[config.mk]
export PLATFORM = ihp-sg13g2
export DESIGN_NAME = lcd_display
export DESIGN_NICKNAME = d
export VERILOG_FILES = /design/src/rtl/lcd_display_pkg.sv /design/src/rtl/lcd_btn_debounce.sv /design/src/rtl/lcd_display.sv
export SDC_FILE = /design/constraint.sdc
export NUM_CORES = 1
export LEC_CHECK = 0
export ABC_AREA = 1
export BUFFER_PORTS_ARGS = -buffer_cell sg13g2_buf_1
export CORE_AREA = 30 30 137 140
export CTS_CLUSTER_SIZE = 8
export DETAILED_ROUTE_END_ITERATION = 10
export DIE_AREA = 0 0 167 170
export PLACE_DENSITY_LB_ADDON = 0.2
export SYNTH_ARGS = -nofsm -noshare
export SYNTH_HDL_FRONTEND = slang
export SYNTH_SLANG_ARGS = --single-unit
[constraint.sdc]
create_clock -name clk -period 3.4 [get_ports clk]
set_input_delay 0 -clock clk [delete_from_list [all_inputs] [get_ports clk]]
set_output_delay 0 -clock clk [all_outputs]
set_load 0.1 [all_outputs]
[src/rtl/lcd_display_pkg.sv]
// Shared types and command constants for the HD44780 write controller.
package lcd_display_pkg;

  typedef enum logic [2:0] {
    S_PWR_WAIT,
    S_INIT,
    S_IDLE,
    S_SETUP,
    S_E_HI,
    S_HOLD,
    S_WAIT
  } state_t;

  localparam logic [7:0] CMD_FUNC_SET = 8'h38;
  localparam logic [7:0] CMD_DISP_ON  = 8'h0C;
  localparam logic [7:0] CMD_CLEAR    = 8'h01;
  localparam logic [7:0] CMD_ENTRY    = 8'h06;
  localparam logic [7:0] CMD_LINE1    = 8'h80;
  localparam logic [7:0] CMD_LINE2    = 8'hC0;

  localparam int INIT_LEN = 4;

  function automatic logic [7:0] init_cmd(input logic [1:0] idx);
    case (idx)
      2'd0:    return CMD_FUNC_SET;
      2'd1:    return CMD_DISP_ON;
      2'd2:    return CMD_CLEAR;
      default: return CMD_ENTRY;
    endcase
  endfunction

  function automatic int max_int(input int a, input int b);
    return (a > b) ? a : b;
  endfunction

endpackage

[src/rtl/lcd_btn_debounce.sv]
// Two-flop synchronizer for the write button plus an optional stability filter.
module lcd_btn_debounce #(
  parameter int DEBOUNCE_CYCLES = 1000000
) (
  input  logic clk,
  input  logic reset_n,
  input  logic btn_in,
  input  logic en,
  output logic btn_out
);

  localparam int CW = $clog2(DEBOUNCE_CYCLES + 1);

  logic          r_sync1;
  logic          r_sync2;
  logic          r_stable;
  logic [CW-1:0] r_cnt;

  // NOTE: reset is synchronous and active-high despite the name, so it lives inside the clocked branch.
  always_ff @(posedge clk) begin
    if (reset_n) begin
      r_sync1  <= 1'b0;
      r_sync2  <= 1'b0;
      r_stable <= 1'b0;
      r_cnt    <= '0;
    end else begin
      r_sync1 <= btn_in;
      r_sync2 <= r_sync1;
      // The count only advances on consecutive cycles that disagree with the accepted level.
      if (!en || (r_sync2 == r_stable)) begin
        r_cnt <= '0;
        if (!en) r_stable <= r_sync2;
      end else if (r_cnt == CW'(DEBOUNCE_CYCLES - 1)) begin
        r_stable <= r_sync2;
        r_cnt    <= '0;
      end else begin
        r_cnt <= r_cnt + 1'b1;
      end
    end
  end

  assign btn_out = en ? r_stable : r_sync2;

endmodule

[src/rtl/lcd_display.sv]
// HD44780 8-bit write-only controller: power-on init, then one character per button press.
// Optional feature macro: LCD_LINE_WRAP_EN (moves the cursor to line 2 / line 1 every 16 chars).
module lcd_display
  import lcd_display_pkg::*;
#(
  parameter int POWER_ON_CYCLES   = 750000,
  parameter int E_PULSE_CYCLES    = 12,
  parameter int CMD_WAIT_CYCLES   = 2500,
  parameter int CLEAR_WAIT_CYCLES = 82000,
  parameter int DEBOUNCE_CYCLES   = 1000000
) (
  input  logic       clk,
  input  logic       reset_n,
  input  logic [7:0] data_btn,
  input  logic       button,
  input  logic       debounce_en,
  output logic       RW,
  output logic       RS,
  output logic       E,
  output logic [7:0] data
);

  localparam int MAX_WAIT = max_int(max_int(POWER_ON_CYCLES, CLEAR_WAIT_CYCLES),
                                    max_int(CMD_WAIT_CYCLES, E_PULSE_CYCLES));
  localparam int CW = $clog2(MAX_WAIT + 1);

  state_t        r_state;
  logic [CW-1:0] r_cnt;
  logic [CW-1:0] r_wait_end;
  logic [2:0]    r_init_idx;
  logic          r_rs;
  logic          r_e;
  logic [7:0]    r_data;
  logic          r_pending;
  logic [7:0]    r_char;
  logic          r_btn_prev;
`ifdef LCD_LINE_WRAP_EN
  logic [4:0]    r_char_cnt;
  logic          r_need_addr;
`endif

  logic w_btn_level;
  logic w_btn_rise;

  lcd_btn_debounce #(
    .DEBOUNCE_CYCLES(DEBOUNCE_CYCLES)
  ) u_debounce (
    .clk    (clk),
    .reset_n(reset_n),
    .btn_in (button),
    .en     (debounce_en),
    .btn_out(w_btn_level)
  );

  assign w_btn_rise = w_btn_level & ~r_btn_prev;

  always_ff @(posedge clk) begin
    if (reset_n) begin
      r_state     <= S_PWR_WAIT;
      r_cnt       <= '0;
      r_wait_end  <= '0;
      r_init_idx  <= '0;
      r_rs        <= 1'b0;
      r_e         <= 1'b0;
      r_data      <= 8'h00;
      r_pending   <= 1'b0;
      r_char      <= 8'h00;
      r_btn_prev  <= 1'b0;
`ifdef LCD_LINE_WRAP_EN
      r_char_cnt  <= '0;
      r_need_addr <= 1'b0;
`endif
    end else begin
      r_btn_prev <= w_btn_level;

      case (r_state)
        S_PWR_WAIT: begin
          if (r_cnt == CW'(POWER_ON_CYCLES - 1)) begin
            r_cnt   <= '0;
            r_state <= S_INIT;
          end else begin
            r_cnt <= r_cnt + 1'b1;
          end
        end

        S_INIT: begin
          r_rs       <= 1'b0;
          r_data     <= init_cmd(r_init_idx[1:0]);
          r_init_idx <= r_init_idx + 1'b1;
          r_state    <= S_SETUP;
        end

        S_IDLE: begin
          if (r_pending) begin
`ifdef LCD_LINE_WRAP_EN
            // Address command goes out first; the character stays pending until the next visit.
            if (r_need_addr) begin
              r_rs        <= 1'b0;
              r_data      <= (r_char_cnt == 5'd0) ? CMD_LINE1 : CMD_LINE2;
              r_need_addr <= 1'b0;
            end else begin
              r_rs       <= 1'b1;
              r_data     <= r_char;
              r_pending  <= 1'b0;
              r_char_cnt <= r_char_cnt + 1'b1;
              if (r_char_cnt == 5'd15 || r_char_cnt == 5'd31) r_need_addr <= 1'b1;
            end
`else
            r_rs      <= 1'b1;
            r_data    <= r_char;
            r_pending <= 1'b0;
`endif
            r_state <= S_SETUP;
          end
        end

        S_SETUP: begin
          r_e     <= 1'b1;
          r_cnt   <= '0;
          r_state <= S_E_HI;
        end

        S_E_HI: begin
          if (r_cnt == CW'(E_PULSE_CYCLES - 1)) begin
            r_e     <= 1'b0;
            r_cnt   <= '0;
            r_state <= S_HOLD;
          end else begin
            r_cnt <= r_cnt + 1'b1;
          end
        end

        S_HOLD: begin
          r_wait_end <= (!r_rs && r_data == CMD_CLEAR) ? CW'(CLEAR_WAIT_CYCLES - 1)
                                                       : CW'(CMD_WAIT_CYCLES - 1);
          r_state    <= S_WAIT;
        end

        S_WAIT: begin
          if (r_cnt == r_wait_end) begin
            r_cnt   <= '0;
            r_state <= (r_init_idx == 3'(INIT_LEN)) ? S_IDLE : S_INIT;
          end else begin
            r_cnt <= r_cnt + 1'b1;
          end
        end

        default: r_state <= S_PWR_WAIT;
      endcase

      // One-deep request queue: a new edge is dropped while a character is still waiting.
      if (w_btn_rise && !r_pending) begin
        r_pending <= 1'b1;
        r_char    <= data_btn;
      end
    end
  end

  assign RW   = 1'b0;
  assign RS   = r_rs;
  assign E    = r_e;
  assign data = r_data;

endmodule

Yosys cells after proc, flatten, opt, wreduce, memory -nomap -nowiden

Index checks and enable logic that the tools add are counted.

Reduce and logical (&&, ||, !) cells: 17
Multiplexer cells: 23
Equality and inequality tests: 19
Add/sub/neg operators: 3
Bitwise logic cells: 2

Operators by type and width:

| operator                                                          | number |
|---|---|
| 20-bit one-hot mux with 4 select lines                            | 1 |
| 20-bit two-way mux                                                | 3 |
| 20-bit by 1-bit adder with 20-bit output (second input constant)  | 2 |
| 20-bit == test (second input constant)                            | 2 |
| 3-bit one-hot mux with 7 select lines                             | 1 |
| 20-bit == test                                                    | 1 |
| 20-bit by 4-bit == test with 1-bit output (second input constant) | 1 |
| 6-bit one-hot mux with 3 select lines                             | 1 |
| 17-bit two-way mux                                                | 1 |
| 8-bit one-hot mux with 2 select lines                             | 1 |
| 3-bit == test (second input constant)                             | 4 |
| 3-bit two-way mux                                                 | 4 |
| 8-bit by 1-bit == test with 1-bit output (second input constant)  | 1 |
| 8-bit two-way mux                                                 | 1 |
| 2-bit != test (second input constant)                             | 4 |
| 2-bit nonzero test                                                | 4 |
| 1-bit two-way mux                                                 | 7 |
| 3-bit by 2-bit == test with 1-bit output (second input constant)  | 2 |
| 1-bit one-hot mux with 2 select lines                             | 2 |
| 2-bit AND reduction                                               | 2 |
| 4-bit AND reduction                                               | 1 |
| 4-bit nonzero test                                                | 1 |
| 3-bit by 1-bit adder with 3-bit output (second input constant)    | 1 |
| 3-bit by 1-bit == test with 1-bit output (second input constant)  | 1 |
| 12 further kinds                                                  | 15 |

Bits in registers: 89
Logic and storage cells: 78
Output and inout port bits: 11
Bits of input ports: 12

Logic depth before layout (Yosys ltp)

Gate-level depths: netlist of run 1.

Depth after elaboration: 4
Depth in mapped cells: 13
Gate-level depth less buffers: 13

Modules after synthesis

A second synthesis of run 1 with hierarchy kept.

Cells, all modules: 465
Area total of the unflattened synthesis: 6725.8 um2

By module, submodules not included:

| module           | area an instance (um2) | times used | cells an instance | seq. area each (um2) |
|---|---|---|---|---|
| lcd_display      | 4797.1                 | 1          | 344               | 2400.5 |
| lcd_btn_debounce | 1928.7                 | 1          | 121               | 1126.7 |

Worst setup path after synthesis of run 1

No wires, ideal clock.

Kind: reg-to-reg
Start: register u_debounce.r_cnt[0]
End: register u_debounce.r_cnt[19]
Clock period less this slack: 1.548 ns
Setup slack: 1.852 ns
Required time: 3.281 ns
Data arrival time: 1.429 ns
Cell stages (with the launch flop): 12
Buffers on the path: 0
Setup time: 0.119 ns
Cell sequence: dfrbpq_1 nand2_2 nor3_2 nand4_1 nor3_2 nand3_1 nor3_2 nand3_1 nor3_2 nand2_2 nand2_2 nor2b_2

Cells in the longest elaborated chain, start to end: 2
Elaborated cells on any way between the ends: 3
Classes of those cells: 1 x add/sub; 1 x eq/ne; 1 x reduce/logical

RTL lines:

| what                                                                             | RTL line               | RTL |
|---|---|---|
| start: declaration                                                               | lcd_btn_debounce.sv:17 | `logic [CW-1:0] r_cnt;` |
| start signal: assignment                                                         | lcd_btn_debounce.sv:37 | `r_cnt <= r_cnt + 1'b1;` |
| branches (longest 2 deep; another with 20-bit by 1-bit adder with 20-bit output) | -                      |  |

Parallel ways; which one is timed is not known.
A chain may end at the register's enable or synchronous reset.

Final worst setup path of run 1

Start: register r_cnt[0]
End: register r_cnt[17]

Cells in the longest elaborated chain, start to end: 3
Elaborated cells on any way between the ends: 8
Classes of those cells: 1 x add/sub; 3 x eq/ne; 4 x mux

RTL lines:

| what                                                             | RTL line                                                  | RTL |
|---|---|---|
| start: declaration                                               | lcd_display.sv:28                                         | `logic [CW-1:0] r_cnt;` |
| start signal: assignment                                         | lcd_display.sv:82                                         | `r_cnt <= r_cnt + 1'b1;` |
| start signal: assignment                                         | lcd_display.sv:129                                        | `r_cnt <= r_cnt + 1'b1;` |
| start signal: assignment                                         | lcd_display.sv:144                                        | `r_cnt <= r_cnt + 1'b1;` |
| 20-bit by 1-bit adder with 20-bit output (tied with other cells) | lcd_display.sv:82, lcd_display.sv:129, lcd_display.sv:144 |  |
| 20-bit two-way mux (on tied branches)                            | lcd_display.sv:140, lcd_display.sv:78, lcd_display.sv:124 |  |
| 20-bit one-hot mux with 4 select lines *                         | lcd_display.sv:76                                         | `case (r_state)` |

Every way passes the cells marked *; elsewhere a longest branch is shown, timed or not.

==> results.json, run 1 <==
{
  "num-nets-final": 587,
  "tightest_slew_ps": 441,
  "switching_power_uw": 463,
  "intPower_uw": 1650,
  "outcome": "finished with violations",
  "die_h_um": 170,
  "gp_congestion": 0.500,
  "dp_hpwl_um": 8870,
  "leakage_uw": 0.260,
  "finalCriticalPeriod_ps": 1860,
  "die_w_um": 167,
  "clock_skew_ps": 3.39,
  "syn2layout_area_growth_pct": 19.8,
  "wl_metal4_um": 527,
  "rsz0062_at_grt": "false",
  "core-area_mm2": 0.0117,
  "wl_um": 11600,
  "synth_top_area_cell": "dfrbpq_1",
  "die-area_mm2": 0.0284,
  "gr-total-overflow": 0,
  "cts_tree": "built",
  "netlist_instances": 450,
  "numCtsBuffers": 17,
  "hold_viol": 0,
  "yosys-mux-area-fraction_pct": 0.273,
  "grt_start_max_net_pins": 17,
  "slew_violations": 0,
  "postCtsSetupRepairBufs": 0,
  "antenna_cells": 0,
  "setup_viol": 0,
  "cts-root-buf": "buf_4",
  "fin_crit_sh_pct": 54.6,
  "slew_headroom_pct": 82.4,
  "yosysUniqueCellTypes": 29,
  "well_tap_count": 0,
  "p_seq_share_pct": 58.6,
  "cp.arrival_ps": 2050,
  "drt_pre_antenna_iters": 5,
  "ys_seq_area_share_pct": 53.1,
  "max-clock-path-buffers": 2,
  "layout_setup_ws_ps": 1540,
  "layout-drive-gt1-share_pct": 5.34,
  "synth_top_area_share_pct": 53.1,
  "critPathRequiredTime_ps": 3590,
  "clkPwrFrac_pct": 27.8,
  "post-place-ws_ps": 1550,
  "cts_htree_levels": 4,
  "crit_path_start_kind": "flop",
  "switching_share_pct": 21.9,
  "wl_metal3_um": 4550,
  "cts.sinks": 72,
  "viasPerCell": 5.59,
  "drv_fanout": 1,
  "insertion_delay_ps": 330,
  "synthTopCellsByArea": "dfrbpq_1, nor2_1, inv_1",
  "metal2_length_um": 6490,
  "cp-end-kind": "flop",
  "io_pins": 23,
  "p_per_area_mw_per_mm2": 266,
  "layout_commonest_cell": "inv_1",
  "io_buffers": 21,
  "critical_path_class": "reg -> reg",
  "synth_compound_area_share_pct": 11.1,
  "synth_xor_area_share_pct": 0.437,
  "pwr-share-comb_pct": 13.6,
  "synth_simple_gate_area_share_pct": 27.6,
  "synth_area_per_cell_um2": 14.7,
  "antenna_found_initial": 0,
  "violations": "max-fanout violations",
  "grt_pass1_wl_um": 19100,
  "drc_errors": 0,
  "synth_area_mm2": 0.00664,
  "routedWlPerCell_um": 19.9,
  "synth_comb_area_leader": "simple AND/OR/NAND/NOR gates",
  "synth_seq_cells": 72,
  "drtIter0Drc": 229,
  "ys_warn_count": 1,
  "grt_pass1_vias": 3180,
  "most-common-layout-cells": "inv_1, dfrbpq_1, tiehi",
  "ant_nets": 0,
  "fin_setup_tns_ps": 0,
  "vdd_ir_drop_max_v": 0.00351,
  "grtUsageTotal_pct": 5.84,
  "crit_fanout": 5,
  "fin_util_pct": 68.1,
  "clkSlewWorstSetupHoldPaths_ps": 30,
  "hp-class": "in -> reg",
  "start_util_pct": 56.8,
  "fmax_mhz": 539,
  "rows": 29,
  "vias": 3248,
  "cap_violations": 0
}
critical path, stage by stage (launching register included):
cell and delay [ps]:
dfrbpq_1 210, nand2_2 100, inv_1 70, nand2_2 70
nor2b_2 60, nand2_1 90, nor2_1 100, nand3_1 190
nor4_2 210, nand3_1 240, nor2_1 170, a21oi_1 100
nor3_1 100
flip-flops by register name (all words and copies together), names as in the netlist:
register             cells
r_state                  3
u_debounce.r_stable      1
r_cnt                   20
E                        1
u_debounce.r_sync1       1
r_pending                1
RS                       1
data                     8
u_debounce.r_sync2       1
r_btn_prev               1
r_char                   8
u_debounce.r_cnt        20
r_init_idx               3
r_wait_end               3
per-stage QoR:
step	power (uW)	instances	hold slack, ps	instance area [um^2]
3_3_place_gp	1520	544	152	7320
6_report	2110	581	233	7950
4_1_cts	2120	581	213	7950
5_1_grt	2200	581	214	7950
3_5_place_dp	1520	544	154	7320
2_1_floorplan	1460	521	90.1	7150
cell families after synthesis:
kind of cell              count (synthesis)
muxes                                     1
other                                     2
and+or+nand+nor                         210
DFF                                      72
xor gates and xnor gates                  2
AOI/OAI and AO/OA                        78
buffers and inverters                    85
final timing paths:
kind | endpoint | slack, ps | from | depth (start not counted)
min | u_debounce.r_sync2 | 230 | reset_n | 3
min reg2reg | u_debounce.r_sync2 | 270 | u_debounce.r_sync1 | 1
max | r_cnt[17] | 1540 | r_cnt[0] | 12
max reg2reg | r_cnt[17] | 1540 | r_cnt[0] | 12
synth_stat cells:
master / n
tielo: 1
nor2b_2: 2
nand4_1: 7
a21oi_1: 37
inv_1: 74
nor4_1: 15
xor2_1: 1
nand2_1: 40
and2_1: 3
nor2b_1: 4
and3_1: 2
xnor2_1: 1
mux2_1: 1
nand3b_1: 1
nand2b_1: 3
nor3_2: 5
nor2_2: 1
a22oi_1: 4
nor3_1: 40
o21ai_1: 33
and4_1: 1
a221oi_1: 4
dfrbpq_1: 72
nor2_1: 70
tiehi: 1
buf_1: 11
nor4_2: 1
nand2_2: 5
nand3_1: 10
layer usage:
layer	track usage [%]	part of all wire, %	vias up
Metal4	0	4.5	3
Metal3	8.35	39	127
Metal2	16.0	56	1392
Metal5	0	0.17	-
Metal1	-	-	1726
power groups by stage:
stage | logic, uW | clock network (uW) | registers [uW]
after global placement | 269 | 0 | 1250
final | 288 | 587 | 1240
after global routing | 322 | 634 | 1240
after floorplan | 155 | 0 | 1300
after detailed placement | 276 | 0 | 1250
after CTS | 286 | 602 | 1240
area by class of cell:
class	count	area, um^2
clock buffers	17	392
clock inverters	8	43.5
fillers	613	3730
inverters	74	403
multi-input cells	291	2610
flip-flops and latches	72	3530
tie cells	73	530
repair buffers	46	443
timing repair:
item | 4_1_cts | 5_1_grt
endpoints found under the hold margin | 18 | 0
hold buffers | 12 | 0
gates resized for setup | 0 | 0
No activity file was read; power rests on OpenSTA's default activity.
==> inputs of run 2 (changes only) <==
- clock period: 3.4 -> 1.8 ns (I/O delays scaled with it)
==> results.json, run 2 (synthesized netlist as in run 1, its figures left out) <==
{
  "worstPathCellList": "nand2_2, inv_1, nand2_2, nor2b_2, nand2_2, nor2_2, nand3_1, nor4_2, nand3_1, nor3_2, a21oi_2, nor3_1",
  "cpMostUsedCell": "nand2_2",
  "grt_pass1_vias": 3294,
  "well_tap_count": 0,
  "fin_util_pct": 69.8,
  "rows": 29,
  "antenna_found_initial": 0,
  "layout-drive-gt1-share_pct": 6.27,
  "cp_num_cells": 12,
  "antenna_cells": 0,
  "die-area_mm2": 0.0284,
  "crit_fanout": 5,
  "cts_tree": "built",
  "final_cell_count_no_fill": 606,
  "fmax_mhz": 587,
  "clock_skew_ps": 8.87,
  "die_w_um": 167,
  "fin_setup_tns_ps": 0,
  "finalCriticalPeriod_ps": 1700,
  "hold_viol": 0,
  "numCtsBuffers": 17,
  "drtIter0Drc": 242,
  "most-common-layout-cells": "inv_1, tiehi, dfrbpq_1",
  "worst_r2r_path_depth": 12,
  "vias": 3340,
  "grtUsageTotal_pct": 5.81,
  "leakage_uw": 0.253,
  "fin_crit_sh_pct": 94.6,
  "cts-root-buf": "buf_4",
  "io_pins": 23,
  "drc_errors": 0,
  "cts_htree_levels": 4,
  "io_buffers": 21,
  "vdd_ir_drop_max_v": 0.00519,
  "slowest_delay_ps": 220,
  "seq_area_mm2": 0.00353,
  "hold_depth": 3,
  "grt_start_max_net_pins": 17,
  "violations": "max-fanout violations",
  "layout_commonest_cell": "inv_1",
  "slew_headroom_pct": 82.4,
  "gp_congestion": 0.500,
  "place_inst": 546,
  "wl_um": 11600,
  "start_util_pct": 56.8,
  "max-clock-path-buffers": 2,
  "insertion_delay_ps": 340,
  "crit_family": "simple AND/OR/NAND/NOR gates",
  "num-nets-final": 612,
  "viasPerCell": 5.51,
  "cp.arrival_ps": 1910,
  "syn2layout_area_growth_pct": 22.8,
  "tightest_slew_ps": 442,
  "reg_top3": "r_cnt x20, u_debounce.r_cnt x20",
  "cap_violations": 0,
  "cts.sinks": 72,
  "dp_hpwl_um": 8750,
  "cp_slowest_cell": "nand3_1",
  "grt_pass1_wl_um": 19200,
  "gr-total-overflow": 0,
  "crit_path_start_kind": "flop",
  "die_h_um": 170,
  "hp-class": "in -> reg",
  "critPathRequiredTime_ps": 2010,
  "routedWlPerCell_um": 19.1,
  "fill_cells": 580,
  "slew_violations": 0,
  "p_per_area_mw_per_mm2": 490,
  "setup_viol": 0,
  "critical_path_class": "reg -> reg",
  "drt_pre_antenna_iters": 4,
  "cp-end-kind": "flop",
  "drv_fanout": 1,
  "clkSlewWorstSetupHoldPaths_ps": 40,
  "core-area_mm2": 0.0117,
  "critPathBufInv": 1,
  "multiInputGateArea_mm2": 0.00263,
  "ant_nets": 0,
  "outcome": "finished with violations"
}
## run 2: cell types whose count changed in the layout (fill, tap and decap cells not counted)
| cell | delta |
|---|---|
| dfrbpq_1 | -2 |
| buf_2 | +2 |
| nor2_1 | -1 |
| a21oi_1 | -1 |
| dfrbpq_2 | +2 |
| nand2_1 | -1 |
| buf_1 | +23 |
| nor2_2 | +1 |
| nand2_2 | +1 |
| a21oi_2 | +1 |
## run 2: power by group
group	switching (uW)	internal (uW)
Sequential	44.4	2290
Clock	429	682
Combinational	402	146
Total	876	3120
## run 2: final cells by class
| type | instances | area share [%] |
|---|---|---|
| timing repair buffer | 71 | 7.70 |
| clock inverter | 8 | 0.534 |
| clock buffer | 17 | 4.81 |
| multi-input combinational | 291 | 32.2 |
| sequential | 72 | 43.3 |
| tie | 73 | 6.50 |
| inverter | 74 | 4.94 |
## run 2: tightest hold or removal path, cell delays in order
cell           delay [ps]
dlygate4sd3_1         350
buf_1                 120
nor2b_1                50
## run 2: worst paths after layout
| kind | end | start | slack (ps) |
|---|---|---|---|
| max | r_cnt[19] | r_cnt[1] | 100 |
| min | u_debounce.r_sync2 | reset_n | 220 |
| max reg2reg | r_cnt[19] | r_cnt[1] | 100 |
| min reg2reg | u_debounce.r_cnt[0] | u_debounce.r_cnt[0] | 260 |
## run 2: repair_timing
| item | 4_1_cts | 5_1_grt |
|---|---|---|
| hold endpoints to repair | 14 | 0 |
| resized for setup | 0 | 6 |
| pin swaps | 6 | 12 |
| setup buffers | 3 | 20 |
| endpoints found under the setup margin | 1 | 11 |
| hold buffers | 12 | 0 |
## run 2: through the flow
step / setup WS [ps] / cell area, um^2 / hold slack [ps] / power [uW]
final: 97.3 / 8150 / 220 / 4000
after global placement: 126 / 7330 / 150 / 2870
after floorplan: 252 / 7150 / 90.1 / 2750
after global routing: -28.1 / 8150 / 232 / 4150
after detailed placement: -20.6 / 7330 / 151 / 2880
after CTS: 23.2 / 7990 / 222 / 4020
## run 2: routing by layer
| metal | global-route usage, % | wire length [um] |
|---|---|---|
| Metal2 | 15.8 | 6360 |
| Metal3 | 8.33 | 4660 |
| Metal4 | 0.0638 | 566 |
| Metal5 | 0 | 9 |
==> inputs of run 3 (changes only) <==
- CORE_AREA: 30 30 137 140 -> 20 20 127 130
- DIE_AREA: 0 0 167 170 -> 0 0 147 150
- SETUP_SLACK_MARGIN: not set -> 0.2
==> results.json, run 3 (synthesized netlist as in run 1, its figures left out) <==
{
  "outcome": "finished with violations",
  "violations": "max-fanout violations",
  "clock_skew_ps": 3.94,
  "fmax_mhz": 563,
  "rsz0062_at_grt": "true",
  "numCtsBuffers": 17,
  "layout_setup_ws_ps": 25.1,
  "hold_ws_ps": 243,
  "place_inst": 544,
  "drc_errors": 0,
  "grt_pass1_wl_um": 19500,
  "cap_violations": 0,
  "clkSlewWorstSetupHoldPaths_ps": 30,
  "grt_start_max_net_pins": 17,
  "hp-class": "in -> reg",
  "num-nets-final": 640,
  "final_cell_count_no_fill": 634,
  "wl_metal3_um": 4760,
  "rows": 28,
  "routedWlPerCell_um": 20.4,
  "die-area_mm2": 0.0221,
  "wl_um": 13000,
  "p_per_area_mw_per_mm2": 471,
  "vias": 3560,
  "crit_path_start_kind": "flop",
  "drt_pre_antenna_iters": 4,
  "antenna_cells": 0,
  "wl_metal4_um": 1040,
  "finalCriticalPeriod_ps": 1770,
  "io_pins": 23,
  "well_tap_count": 0,
  "slew_headroom_pct": 82.8,
  "cp.arrival_ps": 1980,
  "ant_nets": 0,
  "syn2layout_area_growth_pct": 28.3,
  "tightest_slew_ps": 432,
  "viasPerCell": 5.62,
  "hold_viol": 0,
  "gp_congestion": 0.497,
  "dr.max_layer_used": "Metal4",
  "metal2_length_um": 7170,
  "layout_commonest_cell": "inv_1",
  "drtIter0Drc": 290,
  "drv_fanout": 1,
  "layout-drive-gt1-share_pct": 12.3,
  "die_w_um": 147,
  "setup_viol": 0,
  "post-place-ws_ps": 35.2,
  "grt_pass1_vias": 3290,
  "cts_tree": "built",
  "fin_crit_sh_pct": 98.6,
  "fin_util_pct": 75.5,
  "cts-root-buf": "buf_4",
  "cp-end-kind": "flop",
  "insertion_delay_ps": 330,
  "gr-total-overflow": 0,
  "antenna_found_initial": 0,
  "io_buffers": 21,
  "vdd_ir_drop_max_v": 0.00401,
  "grtUsageTotal_pct": 7.80,
  "crit_fanout": 3,
  "die_h_um": 150,
  "core-area_mm2": 0.0113,
  "max-clock-path-buffers": 2,
  "reg_top3": "r_cnt x20, u_debounce.r_cnt x20",
  "dp_hpwl_um": 8510,
  "cts_htree_levels": 4,
  "critical_path_class": "reg -> reg",
  "cts.sinks": 72,
  "slew_violations": 0,
  "most-common-layout-cells": "inv_1, tiehi, buf_1",
  "critPathRequiredTime_ps": 2010,
  "leakage_uw": 0.220,
  "start_util_pct": 58.8
}
-- run 3: worst paths after layout --
| path | from | endpoint | slack, ps | cells after the start |
|---|---|---|---|---|
| hold / removal | data_btn[7] | r_char[7] | 240 | 4 |
| setup / recovery | u_debounce.r_cnt[0] | u_debounce.r_cnt[7] | 30 | 20 |
| setup reg to reg | u_debounce.r_cnt[0] | u_debounce.r_cnt[7] | 30 | 20 |
| hold reg to reg | u_debounce.r_sync1 | u_debounce.r_sync2 | 260 | 1 |
-- run 3: power breakdown --
| part | switching (uW) | internal (uW) | total (uW) |
|---|---|---|---|
| clock | 433 | 682 | 1120 |
| combinational | 408 | 150 | 558 |
| sequential | 45.3 | 2300 | 2340 |
| total | 887 | 3130 | 4010 |
-- run 3: area by class of cell --
class                      instances  area (um^2)
fill                             494         2760
clock inverter                     8         43.5
tie                               73          530
multi-input combinational        291         2710
timing repair buffer              99          885
inverter                          74          414
sequential                        72         3540
clock buffer                      17          392
-- run 3: per-stage QoR --
stage | instance area, um^2 | total power (uW) | setup TNS (ps)
after CTS | 8240 | 3990 | 0
after global routing | 8510 | 4150 | -418
after global placement | 7320 | 2860 | 0
final | 8510 | 4010 | 0
after floorplan | 7150 | 2750 | 0
after detailed placement | 7320 | 2870 | 0
-- run 3: critical path, cell delays in order (launching register included) --
cell      delay, ps
dfrbpq_2        190
nand2_2          70
nor3_2          100
nand4_1         140
buf_1           100
buf_1            70
buf_1            70
buf_1            60
buf_1            70
buf_1            80
buf_2            80
buf_1            60
buf_1            60
buf_1            60
buf_1            60
buf_1            70
buf_2            80
buf_2            70
inv_2            30
nor2_1           50
nor3_2           80
-- run 3: what timing repair did --
action	in CTS	in global routing
hold endpoints to repair	13	0
resized for setup	7	40
hold buffers	12	0
gates cloned	0	0
pin swaps	12	16
endpoints found under the setup margin	10	29
setup buffers	35	18
-- run 3: metal layers --
layer / up-vias / global-route usage [%]
Metal5: - / 0
Metal4: 0 / 0.581
Metal3: 170 / 10.8
Metal2: 1558 / 21.3
Metal1: 1832 / -
